==> config.mk <==
export PLATFORM = ihp-sg13g2
export DESIGN_NAME = hazard_unit_md
export DESIGN_NICKNAME = d
export VERILOG_FILES = /design/src/rtl/hazard_unit_md.sv
export SDC_FILE = /design/constraint.sdc
export NUM_CORES = 1
export LEC_CHECK = 0
export BUFFER_PORTS_ARGS = -buffer_cell sg13g2_buf_2
export CORE_MARGIN = 20
export CORE_UTILIZATION = 42
export CTS_BUF_LIST = sg13g2_buf_8 sg13g2_buf_16
export DETAILED_ROUTE_END_ITERATION = 10
export PLACE_DENSITY_LB_ADDON = 0.25
export SYNTH_ARGS = -nofsm -noshare
export SYNTH_HDL_FRONTEND = slang
export SYNTH_SLANG_ARGS = --single-unit
==> constraint.sdc <==
create_clock -name clk -period 1.7 [get_ports clk]
set_clock_uncertainty 0.2 [all_clocks]
set_input_delay 0.17 -clock clk [delete_from_list [all_inputs] [get_ports clk]]
set_output_delay 0.17 -clock clk [all_outputs]
set_load 0.05 [all_outputs]
==> src/rtl/hazard_unit_md.sv <==
`default_nettype none
// ============================================================================
// Module      : hazard_unit_md
// Description : Tnew/Tuse RAW hazard unit for the 5-stage MIPS pipeline.
//               Selects forwarded operands for D, E and M; raises a stall
//               (freeze PC and IF/ID, bubble ID/EX) when a needed value is
//               not ready in time or the mult/div unit is occupied; tracks
//               mult/div busy time and counts stall cycles (saturating).
// Revision    : 1.0 - initial release
// ============================================================================
module hazard_unit_md #(
  parameter int DW          = 32,
  parameter int AW          = 5,
  parameter int TW          = 2,
  parameter int MULT_CYCLES = 5,
  parameter int DIV_CYCLES  = 10,
  parameter int CNT_W       = 32
) (
  input  logic             clk,
  input  logic             rst_n,
  input  logic [AW-1:0]    rs_d,
  input  logic [AW-1:0]    rt_d,
  input  logic             rs_use_d,
  input  logic             rt_use_d,
  input  logic [TW-1:0]    tuse_rs_d,
  input  logic [TW-1:0]    tuse_rt_d,
  input  logic [DW-1:0]    rdata1_d,
  input  logic [DW-1:0]    rdata2_d,
  input  logic             md_use_d,
  input  logic [AW-1:0]    rs_e,
  input  logic [AW-1:0]    rt_e,
  input  logic [DW-1:0]    rs_val_e,
  input  logic [DW-1:0]    rt_val_e,
  input  logic [AW-1:0]    waddr_e,
  input  logic [AW-1:0]    waddr_m,
  input  logic [AW-1:0]    waddr_w,
  input  logic             regwrite_e,
  input  logic             regwrite_m,
  input  logic             regwrite_w,
  input  logic [TW-1:0]    tnew_e,
  input  logic [TW-1:0]    tnew_m,
  input  logic [DW-1:0]    wdata_e,
  input  logic [DW-1:0]    wdata_m,
  input  logic [DW-1:0]    wdata_w,
  input  logic             md_start_e,
  input  logic             md_div_e,
  input  logic [AW-1:0]    rt_m,
  input  logic [DW-1:0]    rt_val_m,
  input  logic             stall_cnt_clr,
  output logic [DW-1:0]    fwd_rs_d,
  output logic [DW-1:0]    fwd_rt_d,
  output logic [DW-1:0]    fwd_rs_e,
  output logic [DW-1:0]    fwd_rt_e,
  output logic [DW-1:0]    fwd_rt_m,
  output logic             pc_en,
  output logic             if_id_en,
  output logic             id_ex_clr,
  output logic             md_busy,
  output logic [CNT_W-1:0] stall_cnt
);

  // Busy counter must hold the longer of the two latencies.
  localparam int MD_MAX = (DIV_CYCLES > MULT_CYCLES) ? DIV_CYCLES : MULT_CYCLES;
  localparam int MDW    = $clog2(MD_MAX + 1);

  // A stage supplies register a only if it writes it and a is not $0.
  function automatic logic hit(input logic we, input logic [AW-1:0] wa,
                               input logic [AW-1:0] a);
    return we && (wa == a) && (a != '0);
  endfunction

  // Youngest matching stage owns the value; if it is not ready yet, fall back
  // to the default rather than an older (stale) producer.
  function automatic logic [DW-1:0] pick(
    input logic he, input logic re, input logic [DW-1:0] de,
    input logic hm, input logic rm, input logic [DW-1:0] dm,
    input logic hw, input logic [DW-1:0] dw, input logic [DW-1:0] dflt);
    if (he)      return re ? de : dflt;
    else if (hm) return rm ? dm : dflt;
    else if (hw) return dw;
    else         return dflt;
  endfunction

  logic w_e_rs_d, w_m_rs_d, w_w_rs_d;
  logic w_e_rt_d, w_m_rt_d, w_w_rt_d;
  logic w_m_rs_e, w_w_rs_e, w_m_rt_e, w_w_rt_e, w_w_rt_m;
  logic w_data_stall, w_md_stall, w_stall;
  logic [MDW-1:0]   md_cnt_q, md_cnt_d;
  logic [CNT_W-1:0] stall_cnt_q, stall_cnt_d;

  // Per-stage address matches.
  always_comb begin
    w_e_rs_d = hit(regwrite_e, waddr_e, rs_d);
    w_m_rs_d = hit(regwrite_m, waddr_m, rs_d);
    w_w_rs_d = hit(regwrite_w, waddr_w, rs_d);
    w_e_rt_d = hit(regwrite_e, waddr_e, rt_d);
    w_m_rt_d = hit(regwrite_m, waddr_m, rt_d);
    w_w_rt_d = hit(regwrite_w, waddr_w, rt_d);
    w_m_rs_e = hit(regwrite_m, waddr_m, rs_e);
    w_w_rs_e = hit(regwrite_w, waddr_w, rs_e);
    w_m_rt_e = hit(regwrite_m, waddr_m, rt_e);
    w_w_rt_e = hit(regwrite_w, waddr_w, rt_e);
    w_w_rt_m = hit(regwrite_w, waddr_w, rt_m);
  end

  // Operand forwarding muxes for D, E and M.
  always_comb begin
    fwd_rs_d = pick(w_e_rs_d, tnew_e == '0, wdata_e, w_m_rs_d, tnew_m == '0,
                    wdata_m, w_w_rs_d, wdata_w, rdata1_d);
    fwd_rt_d = pick(w_e_rt_d, tnew_e == '0, wdata_e, w_m_rt_d, tnew_m == '0,
                    wdata_m, w_w_rt_d, wdata_w, rdata2_d);
    fwd_rs_e = pick(1'b0, 1'b0, wdata_e, w_m_rs_e, tnew_m == '0,
                    wdata_m, w_w_rs_e, wdata_w, rs_val_e);
    fwd_rt_e = pick(1'b0, 1'b0, wdata_e, w_m_rt_e, tnew_m == '0,
                    wdata_m, w_w_rt_e, wdata_w, rt_val_e);
    fwd_rt_m = w_w_rt_m ? wdata_w : rt_val_m;
  end

  // Stall when an operand is needed before its producer delivers it, or when
  // a mult/div-related instruction would collide with a running operation.
  always_comb begin
    w_data_stall = (rs_use_d && w_e_rs_d && (tuse_rs_d < tnew_e)) ||
                   (rs_use_d && w_m_rs_d && (tuse_rs_d < tnew_m)) ||
                   (rt_use_d && w_e_rt_d && (tuse_rt_d < tnew_e)) ||
                   (rt_use_d && w_m_rt_d && (tuse_rt_d < tnew_m));
    w_md_stall   = md_use_d && (md_busy || md_start_e);
    w_stall      = w_data_stall || w_md_stall;
    pc_en        = !w_stall;
    if_id_en     = !w_stall;
    id_ex_clr    = w_stall;
  end

  // Next-state for the mult/div busy counter and the stall counter.
  always_comb begin
    md_cnt_d = md_cnt_q;
    if (md_start_e && (md_cnt_q == '0))
      md_cnt_d = md_div_e ? MDW'(DIV_CYCLES) : MDW'(MULT_CYCLES);
    else if (md_cnt_q != '0)
      md_cnt_d = md_cnt_q - 1'b1;

    stall_cnt_d = stall_cnt_q;
    if (stall_cnt_clr)
      stall_cnt_d = '0;
    else if (w_stall && (stall_cnt_q != '1))
      stall_cnt_d = stall_cnt_q + 1'b1;
  end

  // State registers, cleared asynchronously.
  always_ff @(posedge clk or negedge rst_n) begin
    if (!rst_n) begin
      md_cnt_q    <= '0;
      stall_cnt_q <= '0;
    end else begin
      md_cnt_q    <= md_cnt_d;
      stall_cnt_q <= stall_cnt_d;
    end
  end

  assign md_busy   = (md_cnt_q != '0);
  assign stall_cnt = stall_cnt_q;

endmodule
`default_nettype wire

* Yosys cells after proc, flatten, opt, wreduce, memory -nomap -nowiden
Index checks and enable logic that the tools add are counted.
** Operators by class
- Shifts and indexed selects :: 0
- Muxes and demuxes :: 22
- Eq/ne operators :: 12
- Reduce and logical (&&, ||, !) cells :: 50
- $add $sub $neg :: 2
- $mul :: 0
- Order comparisons :: 4
- Div/mod/pow operators :: 0
- Bitwise operators :: 0
** Operator list (number)
- two-way mux 32 bit :: 19
- == test 5 bit :: 11
- logical AND 1 bit :: 33
- adder 32 x 1 -> 32 bit (second input constant) :: 1
- != test 32 bit (second input constant) :: 1
- nonzero test 5 bit :: 5
- two-way mux 4 bit :: 3
- less-than comparator 2 bit :: 4
- logical OR 1 bit :: 5
- logical NOT 2 bit :: 2
- logical NOT 4 bit :: 1
- nonzero test 2 bit :: 2
- nonzero test 4 bit :: 1
- subtractor 4 x 1 -> 4 bit (second input constant) :: 1
- logical NOT 1 bit :: 1
** Word-level totals
- Memories :: 0
- Logic and storage cells :: 92
- Bits in read-only memories :: 0
- Bits in latches :: 0
- Output and inout bits :: 196
- Register bits after elaboration :: 36
- Memory bits (writable) :: 0
- Input bits :: 315

* Depth between registers and ports, before layout
Gate-level depths: netlist (run 1).
- Word-level depth :: 12
- Depth in mapped cells :: 12
- Gate-level depth less buffers :: 8

* Worst setup path after synthesis (run 1)
No wires, ideal clock.
- Path type :: register -> register
- Start :: reg stall_cnt_q[1], in the netlist stall_cnt[1]
- End :: reg stall_cnt_q[21], in the netlist stall_cnt[21]
- Path buffers :: 5
- Clock period less this slack :: 1.887 ns
- Arrival :: 1.562 ns
- Data required time :: 1.375 ns
- Path slack :: -0.187 ns
- Cell stages (with the launch flop) :: 13
- Library setup time :: 0.125 ns
- Cell sequence :: dfrbpq_1 nand4_1 buf_4 or2_1 buf_4 nor3_2 and4_1 buf_8 a221oi_1 buf_4 buf_16 a21o_1 a21oi_2
** On the way
- Cells in the longest elaborated chain, start to end :: 3
- Elaborated cells between the ends (all ways) :: 6
- Those cells by class :: add/sub: 1; eq/ne: 1; mux: 2; reduce/logical: 2
** RTL lines
- start, declared :: RTL line 89 : logic [CNT_W-1:0] stall_cnt_q, stall_cnt_d;
- start signal, assigned :: RTL line 155 : stall_cnt_q <= stall_cnt_d;
- adder 32 x 1 -> 32 bit / != test 32 bit (equally long branches) :: RTL line 145, 144
- two-way mux 32 bit / logical AND 1 bit (equally long branches) :: RTL line 144 : else if (w_stall && (stall_cnt_q != '1))
- two-way mux 32 bit / nonzero test 2 bit (equally long branches)
Parallel ways exist; a longest one is shown, timed or not. The select of a mux whose other input is x is not followed.
A chain may end at the register's enable or synchronous reset.

* Worst setup path after layout (run 1)
- Start :: in rs_d[4]
- End :: out fwd_rs_d[15]
** On the way
- Cells in the longest elaborated chain, start to end :: 6
- Elaborated cells between the ends (all ways) :: 13
- Those cells by class :: eq/ne: 3; mux: 3; reduce/logical: 7
** RTL lines
- start, declared :: RTL line 21 : input logic [AW-1:0] rs_d,
- == test 5 bit :: RTL line 69 : return we && (wa == a) && (a != '0);
- logical AND 1 bit (2 in series) :: RTL line 69
- two-way mux 32 bit :: RTL line 80 : else if (hw) return dw;
- two-way mux 32 bit :: RTL line 79 : else if (hm) return rm ? dm : dflt;
- two-way mux 32 bit (*) :: RTL line 78 : if (he) return re ? de : dflt;
- end, declared :: RTL line 50 : output logic [DW-1:0] fwd_rs_d,
Mark *: on every way between the ends. The rest lies on a longest branch, timed or not.

==> metrics, run 1 <==
status=finished, violations left; failing checks=setup timing; WL/cell=43.9 um; count of final hold-check violations=0; Pre-antenna DRT Iters=5; clk buf depth=2; reported leakage power=577 nW; number of max-cap violations=0; post-synth design cell area=0.0118 mm2; well tap count=0; crit share post-route=116%; DRT antenna net count=0; CTS buffer count=9; standard-cell rows=43; # nets final=2040; Max Freq=0.506 GHz; PnR worst setup slack=-0.275 ns; Die Wd=208 um; kind of critical path=input pin to output port; share of the synthesized area in the top cell type=15.0%; Hold Crit Class=input pin to async pin; clk slew on worst S/H paths=0.03 ns; Critical Path Most Common Cell=buf_8; Seq/Total Area, Yosys=15.0%; pre-CTS setup slack=-0.211 ns; Initial Util=43.4%; Netlist cell types=37; Max FO, Critical Path=8; Cell Pwr Density=191 mW/mm2; layout cell share with drive strength beyond 1=57.0%; Slowest cell on crit path=nand4_1; Placer Congestion=0.615; Vias/cell=7.53; top post-synthesis cells by area=dfrbpq_1 (15%), nand2_1 (13%), a21oi_1 (12%); Die Y=208 um; RSZ-0062 raised after global routing=true; first-pass GRT wire length=91600 um; Clock Latency Late Sink=0.17 ns; pin count of the biggest net entering global routing=9; Pwr Total=4.62 mW; max-slew violation count=0; Syn Nets=1346; DR iter-0 viols=1855; max-fanout violation count=0; Largest stage delay, worst path=0.26 ns; ys flop type=dfrbpq_1; Worst Setup End Kind=output port; Clock H-tree levels=3; peak supply drop=0.00467 V; area of the core=0.0272 mm2; DRC=0; die area=0.0431 mm2; Area Overhead vs Synth=105%; Ant. Diodes=0; total grt overflow=0; CTS tree=built; Least-Margin Pin Slew=0.274 ns; worst slew margin relative to its limit=89.1%; Final HPWL DP=48000 um; vias in the first global route=10963; post-synth top area cell=dfrbpq_1; GRT Overall Usage=19.3%; top-count cell post-synth=nand2_1; Synth Register Bits=36; clk sinks=36; Clock Tree Root=buf_8; average cell area after synthesis=11.4 um2; crit path DAT=1.60 ns; Routed WL=76000 um; vias=13027; Worst Path Required=1.33 ns; top cells by count, synth=nand2_1 (206), a21oi_1 (151), a22oi_1 (125); worst-path cell chain=buf_8, xnor2_1, nand4_1, nor3_2, buf_2, nor2_2, buf_8, buf_16, a22oi_1, and3_1, a21oi_2, buf_8; FF-to-FF path depth=9; crit start category=input pin; setup violators final=192; num ports=511; post-synthesis cell count=1031; port buffer count=510; initial antenna violation count=0; Synth warnings=1; min cycle time layout=1.97 ns
-- placed cells by master (no fill, tap or decap), types with 7 or more instances in the layout --
cell,instances
nand2_1,26
nor4_2,13
and2_1,40
nor2_1,18
a21oi_2,75
nand2_2,181
or3_1,10
a21oi_1,79
xnor2_1,30
nand3_1,18
nand4_1,22
a22oi_1,125
o21ai_1,24
buf_1,121
nor2b_1,11
mux2_1,37
and2_2,8
nand2b_1,7
buf_4,41
a21o_1,8
dfrbpq_2,14
dfrbpq_1,22
inv_1,31
and3_1,63
xor2_1,24
buf_16,47
buf_8,218
nor3_2,9
buf_2,362
-- routing by layer --
| layer | GRT usage, % | up-vias | routed length [um] |
|---|---|---|---|
| Metal5 | 0 | - | 1060 |
| Metal1 | - | 5119 | - |
| Metal4 | 4.45 | 139 | 14900 |
| Metal2 | 48.4 | 6032 | 31100 |
| Metal3 | 27.1 | 1737 | 29000 |
-- critical path: cells and delay by family --
kind | cells | cell delay (ns)
XOR/XNOR | 1 | 0.08
AND/OR/NAND/NOR | 4 | 0.66
AO/OA/AOI/OAI | 2 | 0.17
buffers and inverters | 5 | 0.51
-- cell families after synthesis --
group / count (synthesis) / synth area share (%)
xor gates and xnor gates: 54 / 6.65
buffers and inverters: 125 / 9.19
DFF: 36 / 15.0
AOI/OAI and AO/OA: 317 / 26.9
and+or+nand+nor: 460 / 36.2
muxes: 39 / 6.00
-- registers in the layout, indices dropped and copies added, names as in the netlist --
| signal | count |
|---|---|
| stall_cnt | 32 |
| md_cnt_q | 4 |
-- timing repair --
action / 4_1_cts / 5_1_grt
endpoints found under the hold margin: 4 / 0
setup endpoints to repair: 162 / 195
hold buffers: 3 / 0
setup buffers: 24 / 29
pin swaps: 227 / 151
resized for setup: 542 / 143
gates cloned: 0 / 0
-- through the flow --
| stage | area [um2] | hold slack [ns] | util, % | TNS (ns) | std cells |
|---|---|---|---|---|---|
| 2_1_floorplan | 12200 | 0.0670 | - | -0.251 | 1031 |
| 3_3_place_gp | 18700 | 0.0972 | 68.9 | -20.49 | 1672 |
| 3_5_place_dp | 18700 | 0.0993 | 68.9 | -24.64 | 1672 |
| 4_1_cts | 22900 | 0.0205 | 84.3 | -5.26 | 1712 |
| 5_1_grt | 24200 | 0.0190 | 89.1 | -37.50 | 1730 |
| 6_report | 24200 | 0.0408 | 89.1 | -27.47 | 1730 |
-- cell type report --
| cell class | count | area [um2] |
|---|---|---|
| Sequential cell | 36 | 1790 |
| Clock inverter | 7 | 38.1 |
| Fill cell | 634 | 2960 |
| Timing Repair Buffer | 783 | 11900 |
| Multi-Input combinational cell | 870 | 10100 |
| Inverter | 25 | 142 |
| Clock buffer | 9 | 212 |
-- report_power, final --
group          total [mW]  internal [mW]  switching [mW]
Clock               0.654          0.401           0.253
Sequential           1.25           1.22          0.0313
Combinational        2.72           1.28            1.44
Total                4.62           2.90            1.72
-- path summary, 6_finish.rpt --
check | slack [ns] | to | start
worst min register to register | 0.12 | stall_cnt[3] | stall_cnt[3]
worst max-delay path | -0.27 | fwd_rs_d[15] | rs_d[4]
worst min-delay path | 0.04 | stall_cnt[3] | rst_n
max in group asynchronous | 0.78 | stall_cnt[16] | rst_n
min in group clk | 0.09 | md_cnt_q[1] | md_start_e
worst max register to register | -0.05 | stall_cnt[21] | stall_cnt[4]
Power figures use the tool's default switching activity.
==> run 2: changes to the inputs <==
--- a/config.mk
+++ b/config.mk
@@ -6,11 +6,13 @@
 export NUM_CORES = 1
 export LEC_CHECK = 0
 export BUFFER_PORTS_ARGS = -buffer_cell sg13g2_buf_2
+export CAP_MARGIN = 20
 export CORE_MARGIN = 20
 export CORE_UTILIZATION = 42
 export CTS_BUF_LIST = sg13g2_buf_8 sg13g2_buf_16
 export DETAILED_ROUTE_END_ITERATION = 10
 export PLACE_DENSITY_LB_ADDON = 0.25
+export REMOVE_ABC_BUFFERS = 1
 export SYNTH_ARGS = -nofsm -noshare
 export SYNTH_HDL_FRONTEND = slang
 export SYNTH_SLANG_ARGS = --single-unit
==> run 2 against run 1 <==
Compared with the run above:
- the run still ends with setup timing unresolved
- total power up 2.2%
- cell count grew 1.5%
- core utilization rose by 1.2 points
- count of clock-buffer cells in the layout did not move
- fmax shrank 4.3%
- global-route usage grew 1.9 points
- wire length increased by 11%
- via count grew 6.2%
- design area rose by 1.3%
- critical path type unchanged
- critical endpoint is now fwd_rs_d[30]
==> metrics, run 2 (synthesized netlist as in run 1, its figures left out) <==
Switching Share=38.4% (+1.1 points); Crit path depth=10 (-2); number of max-cap violations=0 (unchanged); die area=0.0431 mm2 (unchanged); Max Freq=0.485 GHz (-4.3%); most common cell after layout, fill and taps aside=buf_2; placed cell count=1681 (+0.54%); Least-Margin Pin Slew=0.269 ns (-0.00551 ns); crit start category=input pin; Worst Path Required=1.33 ns (about the same); Ant. Diodes=0 (unchanged); highest-count cells in the layout ignoring fill and taps=buf_2 (366), buf_8 (227), nand2_2 (178), buf_1 (144), a22oi_1 (125); min cycle time layout=2.06 ns (+0.0882 ns); Hold Crit Class=flop to flop; vias=13841 (+6.2%); max-slew violation count=0 (unchanged); vias in the first global route=11252 (+2.6%); Pre-antenna DRT Iters=5 (unchanged); failing checks=setup timing; layout cell share with drive strength beyond 1=55.5% (-1.5 points); reported leakage power=563 nW (-2.5%); Area Overhead vs Synth=108%; Placer Congestion=0.632 (+2.8%); crit path DAT=1.69 ns (+0.09 ns); Critical Path Most Common Cell=buf_8; TNS Setup=-40.03 ns (-12.57 ns); FF-to-FF path depth=9 (unchanged); # nets final=2069 (+1.4%); Endpoint, Worst Hold=md_cnt_q[0]; Initial Util=43.4% (unchanged); setup violators final=195 (+1.6%); Die Y=208 um (unchanged); Pwr Total=4.73 mW (+2.2%); worst slew margin relative to its limit=89.3% (+0.22 points); DR iter-0 viols=2389 (+29%); Largest stage delay, worst path=0.26 ns (about the same); max FFs per register=32 (unchanged); total grt overflow=0 (unchanged); Layout fillers=626 (-1.3%); internal power=2.91 mW (+0.34%); GRT Overall Usage=21.2% (+1.9 points); Slowest cell on crit path=mux2_2; status=finished, violations left; Worst Path Buf+Inv=5 (unchanged); DRT antenna net count=0 (unchanged); pin count of the biggest net entering global routing=9 (unchanged); Logic pwr share=59.6% (+0.8 points); Worst R2R Setup Slack=-0.35 ns (-0.30 ns); worst hold path depth=1; initial antenna violation count=0 (unchanged); num ports=511 (unchanged); clk sinks=36 (unchanged); Clk network pwr share=13.7% (-0.4 points); Reg power frac=26.7% (-0.4 points); RSZ-0062 raised after global routing=true; worst-path cell chain=buf_2, buf_1, inv_1, and2_2, or4_1, mux2_2, buf_8, a221oi_1, a21oi_1, buf_8; crit share post-route=121% (+5.2 points); kind of critical path=input pin to output port; port buffer count=510 (unchanged); Worst Setup End Kind=output port; pre-CTS setup slack=-0.346 ns (-0.136 ns); clk buf depth=2 (unchanged); Cell Area, Placed=0.0184 mm2 (-1.7%); Clock Latency Late Sink=0.17 ns (about the same); worst reg2reg endpoint=stall_cnt[1]; CTS buffer count=9 (unchanged); Hold Path Origin=md_cnt_q[0]; clk slew on worst S/H paths=0.03 ns (about the same); Finished Layout Cells=1756 (+1.5%); max-fanout violation count=0 (unchanged); Cell Pwr Density=193 mW/mm2 (+0.83%); Clock H-tree levels=3 (unchanged); final instance area=0.0245 mm2 (+1.3%); P_sw=1.81 mW (+5.3%); count of final hold-check violations=0 (unchanged); Final HPWL DP=51600 um (+7.5%); Routed WL=84500 um (+11%); CTS tree=built; Max FO, Critical Path=7 (-1); well tap count=0 (unchanged); area of the core=0.0272 mm2 (unchanged); r2r startpoint=stall_cnt[29]; Vias/cell=7.88 (+4.7%); CP startpoint=rs_d[2]; first-pass GRT wire length=98900 um (+7.9%); standard-cell rows=43 (unchanged); PnR worst setup slack=-0.363 ns (-0.0882 ns); WL/cell=48.1 um (+9.5%); Clock Tree Root=buf_8; Die Wd=208 um (unchanged); crit-path leading delay family=buffers and inverters; DRC=0 (unchanged); peak supply drop=0.00502 V (+7.5%)
run 2: routing by layer:
| layer | wire, um | vias to the layer above | GRT usage, % |
|---|---|---|---|
| Metal2 | 32400 | 6332 | 50.8 |
| Metal5 | 1290 | - | 0.230 |
| Metal4 | 18700 | 208 | 6.60 |
| Metal1 | - | 5182 | - |
| Metal3 | 32100 | 2119 | 30.0 |
run 2: power by group through the flow:
stage	Combinational, mW	Sequential [mW]	Clock, mW
CTS	2.35	1.25	0.628
finish	2.81	1.26	0.647
global placement	1.80	1.25	0
floorplan	0.928	1.27	0
detailed placement	1.83	1.26	0
global route	2.87	1.26	0.675
run 2: cell type report:
class                   instances  area, um2  share of cell area (%)
repair buffers                812      12200                    50.0
multi-input cells             870      10100                    41.3
flip-flops and latches         36       1770                    7.22
clock buffers                   9        212                   0.866
inverters                      25        142                   0.577
clock inverters                 4       21.8                  0.0888
run 2: timing repair:
| action | in CTS | in global routing |
|---|---|---|
| gates resized for setup | 565 | 201 |
| setup endpoints to repair | 181 | 195 |
| hold buffers | 4 | 0 |
| pin swaps | 171 | 156 |
| setup buffers | 19 | 50 |
| hold endpoints to repair | 4 | 0 |
run 2: worst max path at each step:
stage	to	slack, ns
after floorplan	fwd_rs_e[30]	-1.83
after global placement	fwd_rs_e[25]	-0.31
after detailed placement	fwd_rs_e[22]	-0.35
after CTS	fwd_rt_d[18]	-0.17
after global routing	stall_cnt[24]	-0.44
final	fwd_rs_d[30]	-0.36
run 2: per-stage QoR:
| stage | utilization, % | hold slack (ns) |
|---|---|---|
| floorplan | - | 0.0199 |
| global placement | 67.7 | 0.0938 |
| detailed placement | 67.7 | 0.113 |
| CTS | 83.3 | 0.0812 |
| global route | 90.3 | 0.138 |
| finish | 90.3 | 0.145 |
